--- src/rtl/mc_pkg.sv ---
// Shared encodings for the MIPS-lite multi-cycle controller, extender and ALU.
package mc_pkg;

  // Opcodes (IR[31:26]) and R-type function codes (IR[5:0])
  localparam logic [5:0] OpRtype = 6'b000000;
  localparam logic [5:0] OpOri   = 6'b001101;
  localparam logic [5:0] OpLw    = 6'b100011;
  localparam logic [5:0] OpSw    = 6'b101011;
  localparam logic [5:0] OpBeq   = 6'b000100;
  localparam logic [5:0] OpLui   = 6'b001111;
  localparam logic [5:0] OpJ     = 6'b000010;
  localparam logic [5:0] FnAddu  = 6'b100001;
  localparam logic [5:0] FnSubu  = 6'b100011;

  // Extender select
  localparam logic [1:0] ExtZero = 2'b00;
  localparam logic [1:0] ExtSign = 2'b01;
  localparam logic [1:0] ExtHigh = 2'b10;

  // ALU operation
  localparam logic [1:0] AluAdd = 2'b00;
  localparam logic [1:0] AluSub = 2'b01;
  localparam logic [1:0] AluOr  = 2'b10;

  // Next-PC select
  localparam logic [1:0] NpcPc4    = 2'b00;
  localparam logic [1:0] NpcBranch = 2'b01;
  localparam logic [1:0] NpcJump   = 2'b10;

  // Register-file destination select
  localparam logic [1:0] RegDstRt = 2'b00;
  localparam logic [1:0] RegDstRd = 2'b01;

  typedef enum logic [3:0] {
    StFetch  = 4'd0,
    StDecode = 4'd1,
    StExe    = 4'd2,
    StAluWb  = 4'd3,
    StMadr   = 4'd4,
    StMrd    = 4'd5,
    StMwb    = 4'd6,
    StMwr    = 4'd7,
    StBr     = 4'd8,
    StJmp    = 4'd9
  } state_e;

  // One-hot instruction class; all-zero means unsupported
  typedef struct packed {
    logic addu;
    logic subu;
    logic ori;
    logic lui;
    logic lw;
    logic sw;
    logic beq;
    logic j;
  } cls_t;

  function automatic logic is_rtype(cls_t c);
    return c.addu | c.subu;
  endfunction

endpackage

--- src/rtl/mc_if.sv ---
// Controller <-> datapath bundle: IR fields and flags in, strobes and selects out.
interface mc_if #(
  parameter int unsigned CNT_W = 32
);
  logic [5:0]       op;
  logic [5:0]       funct;
  logic             zero;
  logic             PCWr;
  logic             IRWr;
  logic             RegWr;
  logic             MemWr;
  logic [1:0]       ExtOp;
  logic [1:0]       ALUOp;
  logic             ALUSrc;
  logic [1:0]       RegDst;
  logic             MemtoReg;
  logic [1:0]       NPCOp;
  logic [CNT_W-1:0] instr_cnt;
  logic             illegal;

  // Controller side
  modport master (
    input  op, funct, zero,
    output PCWr, IRWr, RegWr, MemWr, ExtOp, ALUOp, ALUSrc, RegDst, MemtoReg, NPCOp,
    output instr_cnt, illegal
  );

  // Datapath side
  modport slave (
    output op, funct, zero,
    input  PCWr, IRWr, RegWr, MemWr, ExtOp, ALUOp, ALUSrc, RegDst, MemtoReg, NPCOp,
    input  instr_cnt, illegal
  );
endinterface

--- src/rtl/mc_decode.sv ---
// Combinational op/funct decoder: one-hot instruction class plus unsupported flag.
module mc_decode
  import mc_pkg::*;
(
  input  logic [5:0] op,
  input  logic [5:0] funct,
  output cls_t       cls,
  output logic       illegal
);

  // Map opcode (and funct for R-type) onto a class bit
  always_comb begin
    cls = '0;
    case (op)
      OpRtype: begin
        cls.addu = (funct == FnAddu);
        cls.subu = (funct == FnSubu);
      end
      OpOri:   cls.ori = 1'b1;
      OpLui:   cls.lui = 1'b1;
      OpLw:    cls.lw  = 1'b1;
      OpSw:    cls.sw  = 1'b1;
      OpBeq:   cls.beq = 1'b1;
      OpJ:     cls.j   = 1'b1;
      default: cls = '0;
    endcase
    illegal = (cls == '0);
  end

endmodule

--- src/rtl/mc_ctrl.sv ---
// Multi-cycle main controller: sequences each instruction and drives datapath controls.
module mc_ctrl
  import mc_pkg::*;
#(
  parameter int unsigned CNT_W = 32
) (
  input logic clk,
  input logic rst_n,
  mc_if.master bus
);

  state_e           state_q, state_d;
  logic [CNT_W-1:0] cnt_q, cnt_d;
  logic             ill_q, ill_d;

  cls_t cls;
  logic dec_illegal;

  logic       pc_wr, ir_wr, reg_wr, mem_wr, alu_src, mem_to_reg, retire;
  logic [1:0] ext_op, alu_op, reg_dst, npc_op;
  logic [1:0] exe_ext_op, exe_alu_op;
  logic       exe_alu_src;

  mc_decode u_decode (
    .op      (bus.op),
    .funct   (bus.funct),
    .cls     (cls),
    .illegal (dec_illegal)
  );

  // ALU-class selects, shared by StExe and StAluWb
  always_comb begin
    exe_alu_op  = AluAdd;
    exe_alu_src = 1'b0;
    exe_ext_op  = ExtZero;
    if (cls.subu) begin
      exe_alu_op = AluSub;
    end else if (cls.ori || cls.lui) begin
      exe_alu_op  = AluOr;
      exe_alu_src = 1'b1;
      exe_ext_op  = cls.lui ? ExtHigh : ExtZero;
    end
  end

  // Next state, counter/flag updates and Moore outputs
  always_comb begin
    state_d    = state_q;
    cnt_d      = cnt_q;
    ill_d      = ill_q;
    pc_wr      = 1'b0;
    ir_wr      = 1'b0;
    reg_wr     = 1'b0;
    mem_wr     = 1'b0;
    ext_op     = ExtZero;
    alu_op     = AluAdd;
    alu_src    = 1'b0;
    reg_dst    = RegDstRt;
    mem_to_reg = 1'b0;
    npc_op     = NpcPc4;
    retire     = 1'b0;
    case (state_q)
      StFetch: begin
        ir_wr   = 1'b1;
        pc_wr   = 1'b1;
        state_d = StDecode;
      end
      StDecode: begin
        if (dec_illegal) begin
          ill_d   = 1'b1;
          state_d = StFetch;
        end else if (is_rtype(cls) || cls.ori || cls.lui) begin
          state_d = StExe;
        end else if (cls.lw || cls.sw) begin
          state_d = StMadr;
        end else if (cls.beq) begin
          state_d = StBr;
        end else begin
          state_d = StJmp;
        end
      end
      StExe: begin
        alu_op  = exe_alu_op;
        alu_src = exe_alu_src;
        ext_op  = exe_ext_op;
        state_d = StAluWb;
      end
      StAluWb: begin
        alu_op  = exe_alu_op;
        alu_src = exe_alu_src;
        ext_op  = exe_ext_op;
        reg_wr  = 1'b1;
        reg_dst = is_rtype(cls) ? RegDstRd : RegDstRt;
        retire  = 1'b1;
        state_d = StFetch;
      end
      StMadr, StMrd, StMwr: begin
        // Address computation selects stay up through the memory access
        alu_op  = AluAdd;
        alu_src = 1'b1;
        ext_op  = ExtSign;
        if (state_q == StMadr) begin
          state_d = cls.lw ? StMrd : StMwr;
        end else if (state_q == StMrd) begin
          state_d = StMwb;
        end else begin
          mem_wr  = 1'b1;
          retire  = 1'b1;
          state_d = StFetch;
        end
      end
      StMwb: begin
        reg_wr     = 1'b1;
        reg_dst    = RegDstRt;
        mem_to_reg = 1'b1;
        retire     = 1'b1;
        state_d    = StFetch;
      end
      StBr: begin
        alu_op  = AluSub;
        ext_op  = ExtSign;
        npc_op  = NpcBranch;
        pc_wr   = bus.zero;
        retire  = 1'b1;
        state_d = StFetch;
      end
      StJmp: begin
        pc_wr   = 1'b1;
        npc_op  = NpcJump;
        retire  = 1'b1;
        state_d = StFetch;
      end
      default: state_d = StFetch;
    endcase
    if (retire) begin
      cnt_d = cnt_q + CNT_W'(1);
    end
  end

  // State, retired count and sticky illegal flag; synchronous reset
  always_ff @(posedge clk) begin
    if (!rst_n) begin
      state_q <= StFetch;
      cnt_q   <= '0;
      ill_q   <= 1'b0;
    end else begin
      state_q <= state_d;
      cnt_q   <= cnt_d;
      ill_q   <= ill_d;
    end
  end

  // Everything reads as zero while reset is held, so no strobe fires in a reset cycle
  always_comb begin
    bus.PCWr      = rst_n & pc_wr;
    bus.IRWr      = rst_n & ir_wr;
    bus.RegWr     = rst_n & reg_wr;
    bus.MemWr     = rst_n & mem_wr;
    bus.ExtOp     = rst_n ? ext_op : 2'b00;
    bus.ALUOp     = rst_n ? alu_op : 2'b00;
    bus.ALUSrc    = rst_n & alu_src;
    bus.RegDst    = rst_n ? reg_dst : 2'b00;
    bus.MemtoReg  = rst_n & mem_to_reg;
    bus.NPCOp     = rst_n ? npc_op : 2'b00;
    bus.instr_cnt = rst_n ? cnt_q : '0;
    bus.illegal   = rst_n & ill_q;
  end

endmodule

--- src/flat_wrapper.sv ---
// flat-port wrapper written by rule: the top's interface ports become plain ports
module mc_ctrl_flat import mc_pkg::*;
#(
  parameter int unsigned CNT_W = 32
)
  (clk, rst_n, bus_op, bus_funct, bus_zero, bus_PCWr, bus_IRWr, bus_RegWr, bus_MemWr, bus_ExtOp, bus_ALUOp, bus_ALUSrc, bus_RegDst, bus_MemtoReg, bus_NPCOp, bus_instr_cnt, bus_illegal);
  mc_if #(.CNT_W(CNT_W)) bus_i ();
  input logic clk;
  input logic rst_n;
  input wire logic [$bits(bus_i.op)-1:0] bus_op;
  input wire logic [$bits(bus_i.funct)-1:0] bus_funct;
  input wire logic [$bits(bus_i.zero)-1:0] bus_zero;
  output wire logic [$bits(bus_i.PCWr)-1:0] bus_PCWr;
  output wire logic [$bits(bus_i.IRWr)-1:0] bus_IRWr;
  output wire logic [$bits(bus_i.RegWr)-1:0] bus_RegWr;
  output wire logic [$bits(bus_i.MemWr)-1:0] bus_MemWr;
  output wire logic [$bits(bus_i.ExtOp)-1:0] bus_ExtOp;
  output wire logic [$bits(bus_i.ALUOp)-1:0] bus_ALUOp;
  output wire logic [$bits(bus_i.ALUSrc)-1:0] bus_ALUSrc;
  output wire logic [$bits(bus_i.RegDst)-1:0] bus_RegDst;
  output wire logic [$bits(bus_i.MemtoReg)-1:0] bus_MemtoReg;
  output wire logic [$bits(bus_i.NPCOp)-1:0] bus_NPCOp;
  output wire logic [$bits(bus_i.instr_cnt)-1:0] bus_instr_cnt;
  output wire logic [$bits(bus_i.illegal)-1:0] bus_illegal;
  assign bus_i.op = bus_op;
  assign bus_i.funct = bus_funct;
  assign bus_i.zero = bus_zero;
  assign bus_PCWr = bus_i.PCWr;
  assign bus_IRWr = bus_i.IRWr;
  assign bus_RegWr = bus_i.RegWr;
  assign bus_MemWr = bus_i.MemWr;
  assign bus_ExtOp = bus_i.ExtOp;
  assign bus_ALUOp = bus_i.ALUOp;
  assign bus_ALUSrc = bus_i.ALUSrc;
  assign bus_RegDst = bus_i.RegDst;
  assign bus_MemtoReg = bus_i.MemtoReg;
  assign bus_NPCOp = bus_i.NPCOp;
  assign bus_instr_cnt = bus_i.instr_cnt;
  assign bus_illegal = bus_i.illegal;
  mc_ctrl #(.CNT_W(CNT_W)) u_core (.clk(clk), .rst_n(rst_n), .bus(bus_i));
endmodule
--- config.mk ---
export PLATFORM = ihp-sg13g2
export DESIGN_NAME = mc_ctrl_flat
export DESIGN_NICKNAME = d
export VERILOG_FILES = /design/src/rtl/mc_pkg.sv /design/src/rtl/mc_if.sv /design/src/rtl/mc_decode.sv /design/src/rtl/mc_ctrl.sv /design/src/flat_wrapper.sv
export SDC_FILE = /design/constraint.sdc
export NUM_CORES = 1
export LEC_CHECK = 0
export CELL_PAD_IN_SITES_DETAIL_PLACEMENT = 0
export CELL_PAD_IN_SITES_GLOBAL_PLACEMENT = 1
export CORE_MARGIN = 20
export CORE_UTILIZATION = 35
export DETAILED_ROUTE_END_ITERATION = 10
export DONT_BUFFER_PORTS = 1
export PLACE_DENSITY = 0.65
export REMOVE_ABC_BUFFERS = 1
export SYNTH_ARGS = -nofsm -noshare
export SYNTH_HDL_FRONTEND = slang
export SYNTH_SLANG_ARGS = --single-unit
export TNS_END_PERCENT = 50
--- constraint.sdc ---
create_clock -name clk -period 1.9 [get_ports clk]
set_input_delay 0 -clock clk [delete_from_list [all_inputs] [get_ports clk]]
set_output_delay 0 -clock clk [all_outputs]
set_load 0.01 [all_outputs]
==> results of run 1 <==
==> routing by layer <==
layer | part of all wire, % | vias up | GRT usage, %
Metal3 | 46 | 16 | 8.16
Metal2 | 53 | 793 | 12.4
Metal4 | 0.83 | 0 | 0
Metal1 | - | 1020 | -
Metal5 | 0 | - | 0
==> stage by stage <==
stage | power, mW | worst slack, ps | cell area, um2
after global routing | 1.53 | 197 | 4610
after floorplan | 1.10 | 383 | 4260
after CTS | 1.49 | 337 | 4610
final | 1.47 | 349 | 4610
after global placement | 1.12 | 400 | 4370
after detailed placement | 1.12 | 352 | 4370
==> area by class of cell <==
cell class | instances | area (um2)
clock buffers | 9 | 131
repair buffers | 21 | 207
flip-flops and latches | 37 | 1810
multi-input cells | 206 | 2090
fillers | 752 | 6870
clock inverters | 3 | 16.3
inverters | 15 | 81.6
tie cells | 38 | 276
==> flip-flops by register name, indices dropped and copies added (netlist names) <==
name / cells
u_core.ill_q: 1
u_core.cnt_q: 32
u_core.state_q: 4
==> worst max-delay path by stage <==
| stage | startpoint | endpoint | slack (ps) | cells past startpoint |
|---|---|---|---|---|
| 3_3_place_gp | u_core.cnt_q[1] | u_core.cnt_q[24] | 400 | 6 |
| 5_1_grt | u_core.cnt_q[0] | u_core.cnt_q[27] | 200 | 6 |
| 3_5_place_dp | u_core.cnt_q[0] | u_core.cnt_q[27] | 350 | 6 |
| 6_report | u_core.cnt_q[0] | u_core.cnt_q[24] | 350 | 6 |
| 4_1_cts | u_core.cnt_q[0] | u_core.cnt_q[27] | 340 | 6 |
| 2_1_floorplan | u_core.state_q[2] | u_core.cnt_q[24] | 380 | 5 |
==> worst register-to-register path, delay by kind of cell (launching register included) <==
| kind | cells | stage delay (ps) |
|---|---|---|
| flip-flops | 1 | 220 |
| buffers and inverters | 1 | 200 |
| AND/OR/NAND/NOR | 4 | 860 |
| multiplexers | 1 | 160 |
==> placed cells by master (no fill, tap or decap), drive strengths merged <==
| cell | Yosys | layout |
|---|---|---|
| nor3 | 15 | 15 |
| mux2 | 13 | 13 |
| or2 | 4 | 4 |
| and3 | 2 | 2 |
| and2 | 31 | 31 |
| xnor2 | 17 | 17 |
| nand3 | 12 | 12 |
| xor2 | 1 | 1 |
| nor4 | 14 | 14 |
| nand2b | 5 | 5 |
| tiehi | 1 | 37 |
| tielo | 1 | 1 |
| inv | 15 | 18 |
| a21oi | 5 | 5 |
| or4 | 1 | 1 |
| nand2 | 13 | 13 |
| nand4 | 6 | 6 |
| o21ai | 2 | 2 |
| or3 | 1 | 1 |
| dlygate4sd3 | 0 | 6 |
| nand3b | 3 | 3 |
| nor2 | 46 | 46 |
| buf | 17 | 24 |
| and4 | 3 | 3 |
| nor2b | 6 | 6 |
| dfrbpq | 37 | 37 |
| a21o | 2 | 2 |
| a22oi | 4 | 4 |
==> cells by family after synthesis <==
group	share of synthesized area, %
AO/OA/AOI/OAI	3.19
other	0.350
XOR/XNOR	6.29
AND/OR/NAND/NOR	35.1
multiplexers	5.68
buffers and inverters	5.73
flip-flops	43.7
==> power by group through the flow <==
stage | logic, mW | registers [mW] | clock network, mW
2_1_floorplan | 0.0322 | 1.07 | 0
3_3_place_gp | 0.0447 | 1.07 | 0
3_5_place_dp | 0.0447 | 1.07 | 0
4_1_cts | 0.0513 | 1.06 | 0.377
5_1_grt | 0.0586 | 1.06 | 0.413
6_report | 0.0517 | 1.06 | 0.359
==> results.yml, run 1 <==
global_route:
  antenna_found_initial: 0
  grt_pass1_wl_mm: 12.3
  grt_max_degree: 31
  overflow: 0
  first_global_vias: 1935
  gr-usage-all-layers_pct: 5.02
timing:
  holdWs_ps: 19.6
  clock_skew_ps: 2.84
  drv_fanout: 0
  tightest_slew_ps: 316
  period_minus_slack_ps: 1550
  fin_crit_sh_pct: 81.6
  drv_slew: 0
  finalSetupTns_ps: 0
  finalSetupViolCount: 0
  clock.fmax_ghz: 0.645
  rsz0062_at_grt: "false"
  relSlewSlack_pct: 87.4
  hold_violations: 0
synth:
  ys_dominant_reg_cell: "dfrbpq_1"
  synth_top_area_cell: "dfrbpq_1"
  synth_seq_cells: 37
  synth_commonest_cells: "45 x nor2_1, 37 x dfrbpq_1, 31 x and2_1, 17 x xnor2_1"
  yosysMostFrequentCell: "nor2_1"
  syn_avg_cell_area_um2: 15.0
  ys_seq_area_share_pct: 43.7
  synth_cell_type_count: 31
  yosys_warnings: 1
  synthCells: 277
  synth_top_cell_area_share_pct: 43.7
  synth_area_leaders: "dfrbpq_1 44%, nor2_1 7.9%, and2_1 6.8%, xnor2_1 5.9%, mux2_1 5.7%"
  syn_area_um2: 4150
pwr:
  clkPwrFrac_pct: 24.4
  power_frac_comb_pct: 3.5
  power.density_nw_per_um2: 319
  leakage_nw: 437
  p_seq_share_pct: 72.1
  p_int_mw: 1.25
  switching_share_pct: 14.7
  peakVddDrop_mv: 3.24
  netSwitchingPower_mw: 0.216
place:
  hpwl_mm: 6.18
  place_inst: 311
  gp_congestion: 0.570
  io_buffers: 0
min_path:
  holdPathStages: 4
  hold_end: "u_core.state_q[2]"
  min-delay-start: "bus_op[5]"
  holdCritPathClass: "in2reg"
layout:
  final_util_pct: 40.2
  num_antenna_cells: 0
  syn_to_final_growth_pct: 11.1
  stdcell_count: 329
  fin_nets: 343
  drive_gt1_share_pct: 3.34
clock_network:
  htreeDepth: 3
  cts_buffers: 9
  cts-resized-gates: 0
  cts_root_buf: "buf_4"
  hold_buffers: 6
  cts_max_path_buffers: 2
  cts_tree: "done"
  clk_pin_slew_ps: 40
  post-cts-setup-buffer-count: 0
  cts.sinks: 37
  clk_latency_ps: 220
critical_path:
  arrival_ps: 1660
  cp_max_fo: 8
  r2r_cells: 6
  crit_required_ps: 2010
  reg2reg_to: "u_core.cnt_q[24]"
  crit_chain: "nand3_1, or2_1, nor4_2, buf_1, nand4_1, mux2_1"
  max_stage_delay_ps: 240
  end_kind: "flip-flop"
  crit_family: "simple AND/OR/NAND/NOR gates"
  rrSetupSlack_ps: 350
  critical_path_class: "reg2reg"
  r2r_start: "u_core.cnt_q[0]"
  cp-start-kind: "flip-flop"
  slowest_stage: "or2_1"
  path_buf_inv: 1
floorplanning:
  die_y_um: 149
  num_tap_cells: 0
  core_um2: 11500
  io_pins: 62
  fp.dieW_um: 149
  dieArea_um2: 22200
  start_util_pct: 36.2
  rows: 28
drt:
  wl_mm: 7.84
  wl_metal4_um: 65
  vias_per_cell: 5.56
  num_vias: 1829
  wl_per_cell_um: 23.8
  wirelength_metal2_mm: 4.17
  drc: 0
  postRouteAntennaNets: 0
  wl_metal3_mm: 3.61
  dr.pass1.iters: 4
  drt-initial-drc-count: 107
job:
  cap_violations: 0
outcome:
  status: "completed"
Note: power is estimated with default switching activity, not from simulation.
==> run 2, diff against run 1 <==
- clock period: 1.9 -> 1.6 ns (I/O delays scaled with it)
==> run 2 against run 1 <==
Effect of this change: combinational power up 19%; design area increased by 0.51%; setup slack got worse by 140 ps; sequential cell count stayed put; sequential share of layout area fell by 0.20 points; register-to-register slack worse by 140 ps.
==> results.yml, run 2 (synthesized netlist as in run 1, its figures left out) <==
timing:
  tightest_slew_ps: 324
  period_minus_slack_ps: 1390
  finalSetupTns_ps: 0
  finalSetupViolCount: 0
  hold_violations: 0
  fin_crit_sh_pct: 86.8
  rsz0062_at_grt: "false"
  relSlewSlack_pct: 87.1
  clock_skew_ps: 4.89
  drv_slew: 0
  clock.fmax_ghz: 0.720
  drv_fanout: 0
pwr:
  power.density_nw_per_um2: 380
  peakVddDrop_mv: 4.05
  leakage_nw: 436
floorplanning:
  io_pins: 62
  dieArea_um2: 22200
  start_util_pct: 36.2
  die_y_um: 149
  num_tap_cells: 0
  core_um2: 11500
  fp.dieW_um: 149
  rows: 28
drt:
  wl_per_cell_um: 25.0
  num_vias: 1894
  drc: 0
  drt-initial-drc-count: 53
  vias_per_cell: 5.70
  wl_metal4_um: 95
  dr.pass1.iters: 6
  wl_mm: 8.31
  wl_metal3_mm: 3.99
  wirelength_metal2_mm: 4.22
  postRouteAntennaNets: 0
clock_network:
  cts_max_path_buffers: 2
  cts_root_buf: "buf_4"
  htreeDepth: 3
  cts.sinks: 37
  clk_latency_ps: 230
  cts_tree: "done"
  cts_buffers: 9
  cts-resized-gates: 0
  clk_pin_slew_ps: 40
job:
  cap_violations: 0
critical_path:
  end_kind: "flip-flop"
  cp-start-kind: "flip-flop"
  cp_max_fo: 8
  crit_required_ps: 1710
  critical_path_class: "reg2reg"
  arrival_ps: 1500
layout:
  design_area_um2: 4630
  fin_nets: 346
  drive_gt1_share_pct: 3.61
  layout_commonest_cell: "nor2_1"
  regMostFlops: "u_core.cnt_q"
  fill_cells: 751
  multiInputGateArea_um2: 2090
  mostFrequentLayoutCells: "45 x nor2_1, 37 x dfrbpq_1, 37 x tiehi"
  num_antenna_cells: 0
  seqCellArea_um2: 1810
  syn_to_final_growth_pct: 11.6
  largest_reg_flops: 32
  reg_top3: "u_core.cnt_q (32), u_core.state_q (4), u_core.ill_q (1)"
place:
  placed_area_um2: 4390
  gp_congestion: 0.568
  io_buffers: 0
  hpwl_mm: 6.27
global_route:
  overflow: 0
  first_global_vias: 2014
  grt_max_degree: 30
  antenna_found_initial: 0
  gr-usage-all-layers_pct: 5.31
  grt_pass1_wl_mm: 13.0
min_path:
  holdCritPathClass: "in2reg"
outcome:
  status: "completed"
## run 2: layout make-up
| class | instances | area share [%] |
|---|---|---|
| clock buffer | 9 | 2.82 |
| clock inverter | 3 | 0.352 |
| inverter | 15 | 1.76 |
| multi-input combinational | 206 | 45.0 |
| sequential | 37 | 39.1 |
| tie | 38 | 5.95 |
| timing repair buffer | 24 | 4.97 |
## run 2: power breakdown
part	total (mW)	internal [mW]	switching [mW]
clock	0.440	0.212	0.228
combinational	0.0614	0.0215	0.0399
sequential	1.26	1.25	0.00331
## run 2: timing repair
action,4_1_cts,5_1_grt
hold buffers,6,0
hold endpoints to repair,6,0
setup buffers,0,0
## run 2: per-stage QoR
stage                     utilization (%)  cells  setup slack [ps]  hold WS, ps  power [mW]
final                                40.4    332               212         21.0        1.76
after global routing                 40.4    332              93.9         19.3        1.83
after CTS                            40.4    332               200         6.75        1.78
after detailed placement             38.2    314               217         82.3        1.33
after global placement               38.2    314               244         83.0        1.33
after floorplan                         -    296              83.4         68.8        1.31
## run 2: final timing paths
| check | from | to | slack, ps | cells past startpoint |
|---|---|---|---|---|
| worst min register to register | u_core.cnt_q[28] | u_core.cnt_q[28] | 330 | 2 |
| worst max-delay path | u_core.cnt_q[1] | u_core.cnt_q[24] | 210 | 6 |
| worst min-delay path | rst_n | u_core.ill_q | 20 | 2 |
| worst max register to register | u_core.cnt_q[1] | u_core.cnt_q[24] | 210 | 6 |
## run 2: layer usage
layer   part of all wire (%)  global-route usage (%)  vias up
Metal1                     -                       -     1023
Metal2                    51                    12.6      852
Metal3                    48                    9.04       19
Metal4                   1.1                       0        0
Metal5                     0                       0        -
## run 2: worst max-delay path: stages (launching register included)
cell and delay (ps):
dfrbpq_1 220, nand3_1 120, or2_1 220, nor4_2 250
buf_2 180, nand4_1 130, mux2_1 160
==> run 3, diff against run 2 <==
- SETUP_SLACK_MARGIN: default -> 0.3
==> run 3 against run 2 <==
Effect of this change: clock power about the same; highest routed layer unchanged; global-route usage about the same; power about the same; largest cell class unchanged; critical path depth unchanged; sequential power about the same; setup slack improved by 130 ps; first-iteration DRC count increased by 34%; via count increased by 1.4%; non-clock buffer count increased by 9; cell count increased by 2.7%.
==> results.yml, run 3 (synthesized netlist as in run 1, its figures left out) <==
drt:
  dr.pass1.iters: 4
  num_vias: 1921
  drt-initial-drc-count: 71
  postRouteAntennaNets: 0
  wl_metal3_mm: 3.98
  highest_layer: "Metal4"
  wirelength_metal2_mm: 4.33
  wl_mm: 8.41
  vias_per_cell: 5.63
  drc: 0
  wl_per_cell_um: 24.7
  wl_metal4_um: 107
global_route:
  grt_pass1_wl_mm: 13.1
  gr-usage-all-layers_pct: 5.35
  overflow: 0
  antenna_found_initial: 0
  first_global_vias: 2036
  grt_max_degree: 30
timing:
  finalSetupTns_ps: 0
  hold_violations: 0
  clock_skew_ps: 4.76
  clock.fmax_ghz: 0.795
  setup_slack_ps: 342
  rsz0062_at_grt: "true"
  finalSetupViolCount: 0
  drv_fanout: 0
  tightest_slew_ps: 302
  period_minus_slack_ps: 1260
  relSlewSlack_pct: 88.0
  fin_crit_sh_pct: 78.6
  drv_slew: 0
place:
  hpwl_mm: 6.27
  dp_slack_ps: 217
  io_buffers: 0
  gp_congestion: 0.568
  placed_area_um2: 4390
layout:
  design_area_um2: 4810
  multiInputGateArea_um2: 2160
  num_antenna_cells: 0
  syn_to_final_growth_pct: 15.8
  largest_reg_flops: 32
  mostFrequentLayoutCells: "45 x nor2_1, 37 x tiehi, 31 x and2_1"
  drive_gt1_share_pct: 10.3
  fin_nets: 355
  layout_commonest_cell: "nor2_1"
  reg_top3: "u_core.cnt_q (32), u_core.state_q (4), u_core.ill_q (1)"
  regMostFlops: "u_core.cnt_q"
  fill_cells: 741
  seqCellArea_um2: 1830
min_path:
  holdCritPathClass: "in2reg"
  holdPathStages: 2
clock_network:
  cts.sinks: 37
  cts_max_path_buffers: 2
  cts_tree: "done"
  cts_root_buf: "buf_4"
  cts_buffers: 9
  clk_pin_slew_ps: 40
  clk_latency_ps: 230
  htreeDepth: 3
floorplanning:
  rows: 28
  core_um2: 11500
  num_tap_cells: 0
  io_pins: 62
  dieArea_um2: 22200
  fp.dieW_um: 149
  start_util_pct: 36.2
  die_y_um: 149
pwr:
  peakVddDrop_mv: 2.50
  leakage_nw: 427
  total_power_mw: 1.76
  power.density_nw_per_um2: 366
critical_path:
  crit_required_ps: 1710
  r2r_cells: 6
  end_kind: "flip-flop"
  cp-start-kind: "flip-flop"
  cp_max_fo: 4
  arrival_ps: 1370
  critical_path_class: "reg2reg"
job:
  cap_violations: 0
outcome:
  status: "completed"
run 3: cell count changes in the layout (fill, tap and decap cells not counted), sizes merged:
cell  previous run  this run
buf             27        36
run 3: stage by stage:
step                      utilization (%)  instances  hold WS, ps
after global routing                 41.9        341         19.2
final                                41.9        341         20.9
after CTS                            40.9        337         6.75
after detailed placement             38.2        314         82.3
after floorplan                         -        296         68.8
after global placement               38.2        314         83.0
run 3: final cells by class:
type	instances	area share [%]
multi-input cells	206	45.0
repair buffers	33	6.46
flip-flops and latches	37	38.1
clock buffers	9	2.72
inverters	15	1.70
tie cells	38	5.74
clock inverters	3	0.340
run 3: final timing paths:
kind	from	endpoint	slack [ps]
hold reg to reg	u_core.cnt_q[14]	u_core.cnt_q[14]	340
setup reg to reg	u_core.cnt_q[11]	u_core.cnt_q[29]	340
hold / removal	rst_n	u_core.ill_q	20
setup / recovery	u_core.cnt_q[11]	u_core.cnt_q[29]	340
run 3: metal layers:
layer	vias up	GRT usage, %
Metal1	1040	-
Metal5	-	0
Metal3	16	9.10
Metal4	0	0
Metal2	865	12.7
run 3: critical path, cell delays in order, from the launching register on:
cell and delay (ps):
dfrbpq_1 220, nand3_1 100, or2_2 170, or4_1 260, buf_4 100, nor3_1 110, mux2_1 190
run 3: repair_timing:
item                                    4_1_cts  5_1_grt
hold buffers                                  6        0
resized for setup                             7       15
endpoints found under the setup margin       14       29
pin swaps                                     7        5
hold endpoints to repair                      6        0
setup buffers                                 5        4
run 3: where the power goes:
part | switching (mW) | internal (mW)
Sequential | 0.00345 | 1.26
Combinational | 0.0403 | 0.0232
Clock | 0.225 | 0.212
Total | 0.269 | 1.49
